$ cat src/rtl/serial_mag_compare_ctrl_if.sv
// Handshake bundle between the bit feeder/comparator side and the serial
// magnitude-compare controller.
interface serial_mag_compare_ctrl_if #(
   parameter int CNT_W = 4
) ();
   logic             start;
   logic             in_valid;
   logic             in_aeb;
   logic             in_alb;
   logic             in_agb;
   logic             ready;
   logic             cmp_en;
   logic             busy;
   logic             done;
   logic             res_eq;
   logic             res_lt;
   logic             res_gt;
   logic             res_err;
   logic [CNT_W-1:0] bit_cnt;

   modport master (
      output start, in_valid, in_aeb, in_alb, in_agb,
      input  ready, cmp_en, busy, done, res_eq, res_lt, res_gt, res_err, bit_cnt
   );

   modport slave (
      input  start, in_valid, in_aeb, in_alb, in_agb,
      output ready, cmp_en, busy, done, res_eq, res_lt, res_gt, res_err, bit_cnt
   );
endinterface

$ cat src/rtl/serial_mag_compare_ctrl.sv
// MSB-first serial magnitude compare controller: consumes one per-bit
// comparator result per beat and exits early on the first unequal bit.
module serial_mag_compare_ctrl #(
   parameter int WIDTH = 8,
   parameter int CNT_W = 4
) (
   input  logic                     clk,
   input  logic                     rst,
   serial_mag_compare_ctrl_if.slave bus
);
   typedef enum logic [1:0] {IDLE, SCAN, DONE} state_t;

   state_t           state, stateNxt;
   logic [CNT_W-1:0] bitCnt;
   logic             resEq, resLt, resGt, resErr;
   logic             accept, legal, lastBit, decide;

   always_comb begin
      accept  = (state == SCAN) && bus.in_valid;
      legal   = ({bus.in_aeb, bus.in_alb, bus.in_agb} == 3'b100) ||
                ({bus.in_aeb, bus.in_alb, bus.in_agb} == 3'b010) ||
                ({bus.in_aeb, bus.in_alb, bus.in_agb} == 3'b001);
      lastBit = (bitCnt == CNT_W'(WIDTH - 1));
      // Any legal non-equal bit settles the compare; equal only on the LSB.
      decide  = accept && (!legal || bus.in_agb || bus.in_alb || lastBit);
   end

   always_comb begin
      stateNxt = state;
      case (state)
         IDLE:    if (bus.start) stateNxt = SCAN;
         SCAN:    if (decide) stateNxt = DONE;
         DONE:    stateNxt = IDLE;
         default: stateNxt = IDLE;
      endcase
   end

   always_ff @(posedge clk) begin
      if (rst) begin
         state  <= IDLE;
         bitCnt <= '0;
         resEq  <= 1'b0;
         resLt  <= 1'b0;
         resGt  <= 1'b0;
         resErr <= 1'b0;
      end else begin
         state <= stateNxt;
         if (state == IDLE && bus.start) begin
            bitCnt <= '0;
            resEq  <= 1'b0;
            resLt  <= 1'b0;
            resGt  <= 1'b0;
            resErr <= 1'b0;
         end else if (accept) begin
            if (bitCnt != CNT_W'(WIDTH)) bitCnt <= bitCnt + CNT_W'(1);
            if (decide) begin
               resErr <= !legal;
               resGt  <= legal & bus.in_agb;
               resLt  <= legal & bus.in_alb;
               resEq  <= legal & bus.in_aeb;
            end
         end
      end
   end

   // Comparator and feeder are only enabled while beats can be accepted.
   assign bus.ready   = (state == SCAN);
   assign bus.cmp_en  = (state == SCAN);
   assign bus.busy    = (state != IDLE);
   assign bus.done    = (state == DONE);
   assign bus.res_eq  = resEq;
   assign bus.res_lt  = resLt;
   assign bus.res_gt  = resGt;
   assign bus.res_err = resErr;
   assign bus.bit_cnt = bitCnt;
endmodule

$ cat src/flat_wrapper.sv
// flat-port wrapper written by rule: the top's interface ports become plain ports
module serial_mag_compare_ctrl_flat 
#(
   parameter int WIDTH = 8,
   parameter int CNT_W = 4
)
  (clk, rst, bus_start, bus_in_valid, bus_in_aeb, bus_in_alb, bus_in_agb, bus_ready, bus_cmp_en, bus_busy, bus_done, bus_res_eq, bus_res_lt, bus_res_gt, bus_res_err, bus_bit_cnt);
  serial_mag_compare_ctrl_if #(.CNT_W(CNT_W)) bus_i ();
  input  logic clk;
  input  logic rst;
  input wire logic [$bits(bus_i.start)-1:0] bus_start;
  input wire logic [$bits(bus_i.in_valid)-1:0] bus_in_valid;
  input wire logic [$bits(bus_i.in_aeb)-1:0] bus_in_aeb;
  input wire logic [$bits(bus_i.in_alb)-1:0] bus_in_alb;
  input wire logic [$bits(bus_i.in_agb)-1:0] bus_in_agb;
  output wire logic [$bits(bus_i.ready)-1:0] bus_ready;
  output wire logic [$bits(bus_i.cmp_en)-1:0] bus_cmp_en;
  output wire logic [$bits(bus_i.busy)-1:0] bus_busy;
  output wire logic [$bits(bus_i.done)-1:0] bus_done;
  output wire logic [$bits(bus_i.res_eq)-1:0] bus_res_eq;
  output wire logic [$bits(bus_i.res_lt)-1:0] bus_res_lt;
  output wire logic [$bits(bus_i.res_gt)-1:0] bus_res_gt;
  output wire logic [$bits(bus_i.res_err)-1:0] bus_res_err;
  output wire logic [$bits(bus_i.bit_cnt)-1:0] bus_bit_cnt;
  assign bus_i.start = bus_start;
  assign bus_i.in_valid = bus_in_valid;
  assign bus_i.in_aeb = bus_in_aeb;
  assign bus_i.in_alb = bus_in_alb;
  assign bus_i.in_agb = bus_in_agb;
  assign bus_ready = bus_i.ready;
  assign bus_cmp_en = bus_i.cmp_en;
  assign bus_busy = bus_i.busy;
  assign bus_done = bus_i.done;
  assign bus_res_eq = bus_i.res_eq;
  assign bus_res_lt = bus_i.res_lt;
  assign bus_res_gt = bus_i.res_gt;
  assign bus_res_err = bus_i.res_err;
  assign bus_bit_cnt = bus_i.bit_cnt;
  serial_mag_compare_ctrl #(.WIDTH(WIDTH), .CNT_W(CNT_W)) u_core (.clk(clk), .rst(rst), .bus(bus_i));
endmodule
$ cat config.mk
export PLATFORM = asap7
export DESIGN_NAME = serial_mag_compare_ctrl_flat
export DESIGN_NICKNAME = d
export VERILOG_FILES = /design/src/rtl/serial_mag_compare_ctrl_if.sv /design/src/rtl/serial_mag_compare_ctrl.sv /design/src/flat_wrapper.sv
export SDC_FILE = /design/constraint.sdc
export NUM_CORES = 1
export LEC_CHECK = 0
export BUFFER_PORTS_ARGS = -buffer_cell BUFx2_ASAP7_75t_R
export CAP_MARGIN = 40
export CORE_AREA = 3 3 7.3 7.5
export CORNER = BC
export CTS_CLUSTER_SIZE = 25
export DETAILED_ROUTE_END_ITERATION = 16
export DIE_AREA = 0 0 10.3 10.5
export PLACE_DENSITY = 0.76
export RECOVER_POWER = 100
export SLEW_MARGIN = 20
export SYNTH_ARGS = -nofsm -noshare
export SYNTH_HDL_FRONTEND = slang
export SYNTH_SLANG_ARGS = --single-unit
$ cat constraint.sdc
# times in ps, capacitances in fF
create_clock -name clk -period 130 [get_ports clk]
set_input_delay 6.5 -clock clk [delete_from_list [all_inputs] [get_ports clk]]
set_output_delay 6.5 -clock clk [all_outputs]
set_load 5 [all_outputs]
## Yosys cells after proc, flatten, opt, wreduce, memory -nomap -nowiden

Index checks and enable logic that the tools add are counted.
Widths: inputs -> output; s select.

- Bits of input ports: 7
- Register bits after elaboration: 10
- Logic and storage cells: 37
- Output and inout bits: 12

- Add/subtract/negate cells: 1
- Bitwise gates (word level): 3
- Reduce and logical (&&, ||, !) cells: 15
- Mux-type cells: 3
- Equal/unequal tests: 9

Operators with widths:

| cell | count |
|---|---|
| $reduce_and 2->1 | 3 |
| $logic_or 1x1->1 | 5 |
| $add 4x1->4 const B | 1 |
| $eq 4x3->1 const B | 1 |
| $mux 2 | 2 |
| $ne 4x4->1 const B | 1 |
| $pmux 2 s2 | 1 |
| $and 1x1->1 | 3 |
| $eq 3x1->1 const B | 1 |
| $eq 3x2->1 const B | 1 |
| $eq 3x3->1 const B | 1 |
| $logic_and 1x1->1 | 3 |
| $eq 2x1->1 const B | 1 |
| $eq 2x2->1 const B | 1 |
| $logic_not 2->1 | 1 |
| $ne 2x1->1 const B | 1 |
| $ne 2x2->1 const B | 1 |
| $reduce_bool 2->1 | 1 |
| $reduce_or 2->1 | 1 |
| $logic_not 1->1 | 1 |

## Logic depth before layout (Yosys ltp)

Gate-level depths: netlist of the first run.

- Depth after elaboration: 10
- Depth in mapped cells: 4
- Mapped depth without buffers: 4

## Worst setup path before layout of the first run

OpenSTA, ideal clock, no wires.

- Path type: register to register
- Start point: register u_core.state[1]
- End point: register u_core.bitCnt[2], in the netlist u_core.bus.bit_cnt[2]
- Data required time: 114.9 ps
- Stages on the path, launching flop included: 5
- Data arrival time: 131.9 ps
- Slack: -17.0 ps
- Path buffers: 0
- Clock period less this slack: 147.0 ps
- Cells stage by stage: DFFHQNx1 -> INVx2 -> OR5x1 -> XNOR2x2 -> AND2x2

- Word-level cells in the longest chain between the ends: 3
- Elaborated cells between the ends (all ways): 6
- Those cells by class: 1 x eq/ne; 5 x reduce/logical

Ends and longest elaborated chain:

| item | RTL line | source |
|---|---|---|
| from (decl) | serial_mag_compare_ctrl.sv:13 | `state_t state, stateNxt;` |
| from (signal assigned) | serial_mag_compare_ctrl.sv:47 | `state <= stateNxt;` |
| $eq 2x1->1 / $logic_not 2->1 (equally long branches) | serial_mag_compare_ctrl.sv:19, serial_mag_compare_ctrl.sv:48 |  |
| $logic_and 1x1->1 (on tied branches) | serial_mag_compare_ctrl.sv:19, serial_mag_compare_ctrl.sv:48 |  |
| $reduce_and 2->1 (no source line) / $reduce_or 2->1 (equally long branches) | n/a |  |
| to (signal assigned) | serial_mag_compare_ctrl.sv:55 | `if (bitCnt != CNT_W'(WIDTH)) bitCnt <= bitCnt + CNT_W'(1);` |
| to (decl) | serial_mag_compare_ctrl.sv:14 | `logic [CNT_W-1:0] bitCnt;` |

Parallel ways exist; a longest one is shown, timed or not.
A chain may end at the register's enable or synchronous reset.

## Final worst setup path of the first run

- Start point: register u_core.state[0]
- End point: register u_core.resGt, in the netlist u_core.bus.res_gt

- Word-level cells in the longest chain between the ends: 4
- Elaborated cells between the ends (all ways): 7
- Those cells by class: 1 x eq/ne; 6 x reduce/logical

Ends and longest elaborated chain:

| item | RTL line | source |
|---|---|---|
| $eq 2x1->1 | serial_mag_compare_ctrl.sv:19 | `accept = (state == SCAN) && bus.in_valid;` |
| $logic_and 1x1->1 | serial_mag_compare_ctrl.sv:19 |  |
| $logic_and 1x1->1 | serial_mag_compare_ctrl.sv:25 | `decide = accept && (!legal \|\| bus.in_agb \|\| bus.in_alb \|\| lastBit);` |
| $reduce_and 2->1 (no source line) | n/a |  |
| to (signal assigned) | serial_mag_compare_ctrl.sv:58 | `resGt <= legal & bus.in_agb;` |
| to (decl) | serial_mag_compare_ctrl.sv:15 | `logic resEq, resLt, resGt, resErr;` |

Parallel ways exist; a longest one is shown, timed or not.

==> flow_summary.toml, run 1 <==
[outcome]
run_status = "finished with violations"
violations = "setup timing"

[hold_path]
timing.hold.worst.class = "input port to register"

[worst_setup_path]
timing.critical_path.slowest_stage_cell = "DFFHQNx2_ASAP7_75t_R"
critPathLaunchType = "register"
setup.worst_path.end_class = "register"
critical_path.n_buffers_inverters = 1
cp_max_fo = 6
worstPathArrival_ps = 166
crit_path_cell_trace = "BUFx3 -> OR3x2 -> AO32x1 -> OA21x2"
stage_delay_of_the_slowest_cell_on_the_critical_path_ps = 47
timing.critical_path.max_delay_family = "flip-flops"
worst-setup-path-type = "register to register"
worst_ep_required_time_ps = 155

[pwr]
power.leakage_nw = 8.22
power.share.clock_pct = 26.9
vdd_drop_max_mv = 8.18
power_report.internal_total_mw = 0.213
seq_power_share_pct = 41.9
power.share.switching_pct = 29.4
power_density_nw_per_um2 = 25900
combPwrFrac_pct = 31.2
power_switching_mw = 0.0883

[synth]
synthDominantAreaCellType = "DFFHQNx1_ASAP7_75t_R"
synth_area_um2 = 7.55
netlist.area_leader.share_pct = 38.6
ys_async_sr_fraction_pct = 0
synthDistinctLibCells = 20
syn-num-nets = 72
synth.avg_cell_area_um2 = 0.116
count_of_yosys_warnings_during_synthesis = 1
synth_top_cells_by_area = "DFFHQNx1_ASAP7_75t_R (39%), AND3x1_ASAP7_75t_R (10%), OA21x2_ASAP7_75t_R (9.5%)"
ys_dominant_reg_cell = "DFFHQNx1_ASAP7_75t_R"
netlist_instances = 65
synth-seq-area-share_pct = 38.6
seq_cells_post_synth = 10

[cts]
tritoncts.num_buffers = 3
cts_root_buffer = "BUFx2_ASAP7_75t_R"
cts_sinks = 10
clk_latency_ps = 30
htree_num_levels = 1
tritoncts = "built"
clock_tree_buf_depth = 2
clk_transition_reported_paths_ps = 16

[global_routing]
gr-total-overflow = 0
total_track_usage_pct = 2.40
grt_pass1_vias = 704
global_route_wire_length_before_repair_um = 327
grt_start_max_net_pins = 7

[layout]
multiInputGateArea_um2 = 4.11
antenna-diode-count = 0
final_layout_fill_cell_count = 95
sequential_cell_area_um2 = 2.95
commonest_cells_after_routing_fill_and_taps_aside = "BUFx2_ASAP7_75t_R (19), INVx1_ASAP7_75t_R (12), BUFx3_ASAP7_75t_R (10), DFFHQNx1_ASAP7_75t_R (8)"
most_common_cell_after_layout_fill_and_taps_aside = "BUFx2_ASAP7_75t_R"
final_layout_size_suffix_gt1_share_pct = 57.1
layout.cells.non_filler = 128
area_growth_pct = 54.1
final_nets = 106

[timing]
timing.final.crit_share_pct = 108
setup_slack_ps = -10.7
whs_ps = 1.97
maxClockFrequency_ghz = 7.11
worst_rel_slew_slack_pct = 91.7
final_max_slew_viol_count = 0
report.final.setup_viol = 14
worst_pin_slew_ps = 26.4
final_hold_viol_count = 0
period_needed_ps = 141
finalClockSkew_ps = 2.58
unrepaired_setup_endpoints_after_global_routing = "true"

[floorplanning]
initial_utilization_pct = 43.7
die_area_um2 = 108
die_w_um = 10.3
placement_rows = 15
pin_count = 19
core-area_um2 = 17.3
die_y_um = 10.5

[drt]
dr.first_iter.drc_count = 21
drcViolationCount = 0
drt-pass1-iter-count = 2
dr_total_vias = 675
via_per_inst = 5.27
drt-wirelength-per-cell_um = 1.62
wl_um = 207
route.antenna.remaining_nets = 0

[place]
dp_cells = 120
placement.io_buffers = 18
routability_driven_placement_congestion_ratio = 0.495
hpwlAfterDp_um = 166

[job]
number_of_max_cap_violations = 0
-- tightest hold or removal path: cells and delay by family --
kind	cells	cell delay (ps)
buf+inv	2	26
simple gates	1	9
-- cell type report --
cell class | instances | area share, %
clock buffer | 4 | 2.51
inverter | 15 | 6.14
multi-input combinational | 39 | 35.3
sequential | 10 | 25.3
tap | 30 | 7.52
timing repair buffer | 30 | 23.2
-- power groups by stage --
| stage | Sequential, mW | Clock (mW) | Combinational (mW) |
|---|---|---|---|
| 5_1_grt | 0.126 | 0.0854 | 0.0971 |
| 3_5_place_dp | 0.131 | 0 | 0.0712 |
| 4_1_cts | 0.126 | 0.0815 | 0.0929 |
| 2_1_floorplan | 0.131 | 0 | 0.0459 |
| 3_3_place_gp | 0.131 | 0 | 0.0708 |
| 6_report | 0.126 | 0.0810 | 0.0939 |
-- synth_stat cells, types with 2 or more instances --
| library cell | instances |
|---|---|
| AND2x2_ASAP7_75t_R | 4 |
| INVx1_ASAP7_75t_R | 13 |
| DFFHQNx1_ASAP7_75t_R | 10 |
| AO32x1_ASAP7_75t_R | 3 |
| NAND2x1_ASAP7_75t_R | 2 |
| AO21x1_ASAP7_75t_R | 2 |
| AND3x1_ASAP7_75t_R | 9 |
| OA21x2_ASAP7_75t_R | 7 |
| OR3x1_ASAP7_75t_R | 2 |
| NOR2x1_ASAP7_75t_R | 3 |
-- timing repair --
| item | 4_1_cts | 5_1_grt |
|---|---|---|
| gates resized for setup | 14 | 1 |
| setup buffers | 3 | 0 |
| pin swaps | 8 | 2 |
| setup endpoints to repair | 11 | 14 |
| hold buffers | 1 | 0 |
| endpoints found under the hold margin | 1 | 0 |
-- per-stage QoR --
| stage | utilization (%) | TNS (ps) | setup slack (ps) | power [mW] | instance area [um2] |
|---|---|---|---|---|---|
| final | 67.3 | -81.0 | -10.7 | 0.301 | 11.6 |
| after global routing | 67.3 | -119 | -13.6 | 0.309 | 11.6 |
| after CTS | 67.0 | -74.9 | -10.5 | 0.300 | 11.6 |
| after detailed placement | 60.6 | -34.5 | -11.5 | 0.202 | 10.5 |
| after global placement | 60.6 | -23.8 | -9.30 | 0.202 | 10.5 |
| after floorplan | - | -34.4 | -13.3 | 0.177 | 7.65 |
-- flip-flops by register name (all words and copies together), names as in the netlist --
signal	flops
u_core.bus.bit_cnt	4
u_core.state	2
u_core.bus.res_eq	1
u_core.bus.res_err	1
u_core.bus.res_gt	1
u_core.bus.res_lt	1
-- routing by layer --
metal / global-route usage [%] / routed length (um) / share of wire, % / vias up
M7: 0 / 0 / 0 / -
M6: 0 / 0 / 0 / 0
M5: 1.04 / 10 / 4.8 / 0
M4: 2.39 / 30 / 14 / 12
M3: 4.45 / 96 / 46 / 35
M2: 3.98 / 70 / 34 / 345
M1: - / - / - / 283
-- cells by family after synthesis --
group                  count (synthesis)  synth area share (%)
AO/OA/AOI/OAI                         13                  18.1
flip-flops                            10                  38.6
XOR/XNOR                               2                  4.25
AND/OR/NAND/NOR                       24                  28.8
buffers and inverters                 16                  10.2
-- path summary, 6_finish.rpt --
path | from | to | slack [ps] | depth (start not counted)
min reg2reg | u_core.bus.res_eq | u_core.bus.res_eq | 47 | 2
max reg2reg | u_core.state[0] | u_core.bus.res_gt | -11 | 4
max | u_core.state[0] | u_core.bus.res_gt | -11 | 4
min | rst | u_core.state[1] | 2 | 3
Note: power is estimated with default switching activity, not from simulation.
==> run 2: changes to the inputs <==
Settings changed: ABC_AREA set to 1, CORE_AREA 3 3 7.3 7.5 to 3 3 7.6 7.8, DIE_AREA 0 0 10.3 10.5 to 0 0 10.6 10.8, PLACE_DENSITY 0.76 to 0.78.
==> flow_summary.toml, run 2 <==
[synth]
seq_cells_post_synth = 10
ys_top_cells_by_count = "NOR2x1_ASAP7_75t_R (14), INVx1_ASAP7_75t_R (13), DFFHQNx1_ASAP7_75t_R (10), OAI21x1_ASAP7_75t_R (8), AOI21x1_ASAP7_75t_R (7)"
synth_area_um2 = 9.51
ys_async_sr_fraction_pct = 0
netlist_instances = 80
synthDominantAreaCellType = "DFFHQNx1_ASAP7_75t_R"
netlist.area_leader.share_pct = 30.7
synthDistinctLibCells = 20
ys_dominant_reg_cell = "DFFHQNx1_ASAP7_75t_R"
count_of_yosys_warnings_during_synthesis = 1
synth_most_common_cell = "NOR2x1_ASAP7_75t_R"
synth-seq-area-share_pct = 30.7
syn-num-nets = 87
synth_top_cells_by_area = "DFFHQNx1_ASAP7_75t_R (31%), NOR2x1_ASAP7_75t_R (13%), OAI21x1_ASAP7_75t_R (9.8%)"
synth.avg_cell_area_um2 = 0.119

[place]
placement.cell_area_um2 = 13.8
dp_cells = 148
routability_driven_placement_congestion_ratio = 0.459
placement.io_buffers = 18
hpwlAfterDp_um = 190

[drt]
detail_route.wirelength.m2_um = 84
dr.first_iter.drc_count = 0
m4WireLength_um = 24
drcViolationCount = 0
drt-pass1-iter-count = 1
via_per_inst = 4.87
dr_total_vias = 774
wl_um = 230
route.antenna.remaining_nets = 0
drt-wirelength-per-cell_um = 1.45
m3WireLength_um = 111

[worst_setup_path]
stage_delay_of_the_slowest_cell_on_the_critical_path_ps = 47
rr_startpoint = "u_core.bus.bit_cnt[0]"
crit_path_cell_trace = "INVx3 -> BUFx6f -> AND2x4 -> BUFx6f"
cp_max_fo = 3
worst-setup-path-type = "register to output pin"
critPathLaunchType = "register"
timing.critical_path.from = "u_core.state[0]"
timing.critical_path.max_delay_family = "flip-flops"
timing.critical_path.slowest_stage_cell = "DFFHQNx1_ASAP7_75t_R"
critical_path.n_buffers_inverters = 3
timing.critical_path.mode_cell = "BUFx6f_ASAP7_75t_R"
worstPathArrival_ps = 134
worst_ep_required_time_ps = 124
setup.worst_path.end_class = "output pin"

[cts]
tritoncts.num_buffers = 3
clk_latency_ps = 30
htree_num_levels = 1
clock_tree_buf_depth = 2
cts_root_buffer = "BUFx2_ASAP7_75t_R"
clk_transition_reported_paths_ps = 16
tritoncts = "built"
cts_sinks = 10

[timing]
whs_ps = 3.64
maxClockFrequency_ghz = 7.12
setup_slack_ps = -10.4
report.final.setup_viol = 15
period_needed_ps = 140
finalClockSkew_ps = 1.83
worst_pin_slew_ps = 41.4
final_hold_viol_count = 0
worst_rel_slew_slack_pct = 87.1
final_max_slew_viol_count = 0
setup_tns_ps = -99.4
timing.final.crit_share_pct = 108
unrepaired_setup_endpoints_after_global_routing = "true"

[global_routing]
globalRoutem2Util_pct = 4.57
grt_pass1_vias = 797
gr-total-overflow = 0
total_track_usage_pct = 2.60
global_route_wire_length_before_repair_um = 359
grt_util_m3_pct = 5.12
grt_start_max_net_pins = 7
busiest_layer = "M3"
m4_usage_pct = 1.90

[floorplanning]
placement_rows = 16
core-area_um2 = 19.6
initial_utilization_pct = 48.5
die_area_um2 = 114
pin_count = 19
die_y_um = 10.8
die_w_um = 10.6

[layout]
multiInputGateArea_um2 = 5.92
sequential_cell_area_um2 = 2.97
final_layout_size_suffix_gt1_share_pct = 58.3
max_ffs_per_register = 4
final_layout_fill_cell_count = 85
antenna-diode-count = 0
area_growth_pct = 64.3
final_design_area_no_fill_um2 = 15.6
commonest_cells_after_routing_fill_and_taps_aside = "BUFx2_ASAP7_75t_R (18), BUFx3_ASAP7_75t_R (15), BUFx6f_ASAP7_75t_R (13), NOR2x1_ASAP7_75t_R (12), INVx1_ASAP7_75t_R (10)"
final_nets = 135
most_common_cell_after_layout_fill_and_taps_aside = "BUFx2_ASAP7_75t_R"
post-route-util_pct = 79.7
layout.cells.non_filler = 159

[outcome]
violations = "setup timing"
run_status = "finished with violations"

[hold_path]
timing.hold.worst.class = "input port to register"
hold_start = "bus_in_aeb"

[job]
number_of_max_cap_violations = 0

[pwr]
power.leakage_nw = 11.9
vdd_drop_max_mv = 7.45
power_density_nw_per_um2 = 22800
==> run 2: cell count changes after synthesis, moves of 2 or more <==
cell / delta
NOR2x1_ASAP7_75t_R: +11
OAI21x1_ASAP7_75t_R: +8
AND3x1_ASAP7_75t_R: -7
AOI21x1_ASAP7_75t_R: +7
OA21x2_ASAP7_75t_R: -6
NAND2x1_ASAP7_75t_R: +4
AO32x1_ASAP7_75t_R: -3
NOR2x2_ASAP7_75t_R: +3
INVx4_ASAP7_75t_R: +2
OR3x1_ASAP7_75t_R: -2
==> run 2: worst reg2reg max path, stage delays in order (launching register included) <==
cell and delay (ps):
DFFHQNx2_ASAP7_75t_R 45, BUFx6f_ASAP7_75t_R 16, NOR2x2_ASAP7_75t_R 10, BUFx3_ASAP7_75t_R 18, NAND2x1_ASAP7_75t_R 8, AOI21x1_ASAP7_75t_R 16
OAI21x1_ASAP7_75t_R 11, NOR2x1_ASAP7_75t_R 9
==> run 2: cells by family (layout without fill, tap and decap cells) <==
group	count (synthesis)	after routing	synth area share [%]
AO/OA/AOI/OAI	18	18	21.3
flip-flops	10	10	30.7
XOR/XNOR	1	1	1.84
AND/OR/NAND/NOR	32	32	35.4
buffers and inverters	19	66	10.7
==> run 2: stage by stage <==
| step | power, mW | setup WS, ps |
|---|---|---|
| floorplan | 0.202 | -17.9 |
| global placement | 0.240 | -8.50 |
| detailed placement | 0.241 | -11.6 |
| CTS | 0.355 | -9.92 |
| global route | 0.367 | -15.1 |
| finish | 0.356 | -10.4 |
==> run 2: final timing paths <==
check	end	slack, ps	cells after the start
min	u_core.bus.res_lt	4	4
max reg2reg	u_core.bus.res_lt	-10	7
max	bus_ready	-10	4
min reg2reg	u_core.bus.res_eq	38	1
==> run 2: what timing repair did <==
item / 4_1_cts / 5_1_grt
setup buffers: 3 / 2
pin swaps: 7 / 9
gates resized for setup: 23 / 7
hold endpoints to repair: 2 / 0
hold buffers: 3 / 0
endpoints found under the setup margin: 15 / 16
==> run 2: per-layer routing <==
layer | vias up | part of all wire (%)
M7 | - | 0
M6 | 0 | 0
M5 | 0 | 3.9
M4 | 12 | 10
M3 | 37 | 48
M2 | 392 | 37
M1 | 333 | -
==> run 2: final cells by class <==
| class | count | area share (%) |
|---|---|---|
| Inverter | 18 | 6.63 |
| Tap cell | 32 | 5.98 |
| Sequential cell | 10 | 19.0 |
| Multi-Input combinational cell | 51 | 37.9 |
| Clock buffer | 4 | 2.15 |
| Timing Repair Buffer | 44 | 28.3 |
==> run 2: report_power, final <==
part	internal, mW	switching, mW
clock	0.0494	0.0459
combinational	0.0636	0.0675
sequential	0.125	0.00498
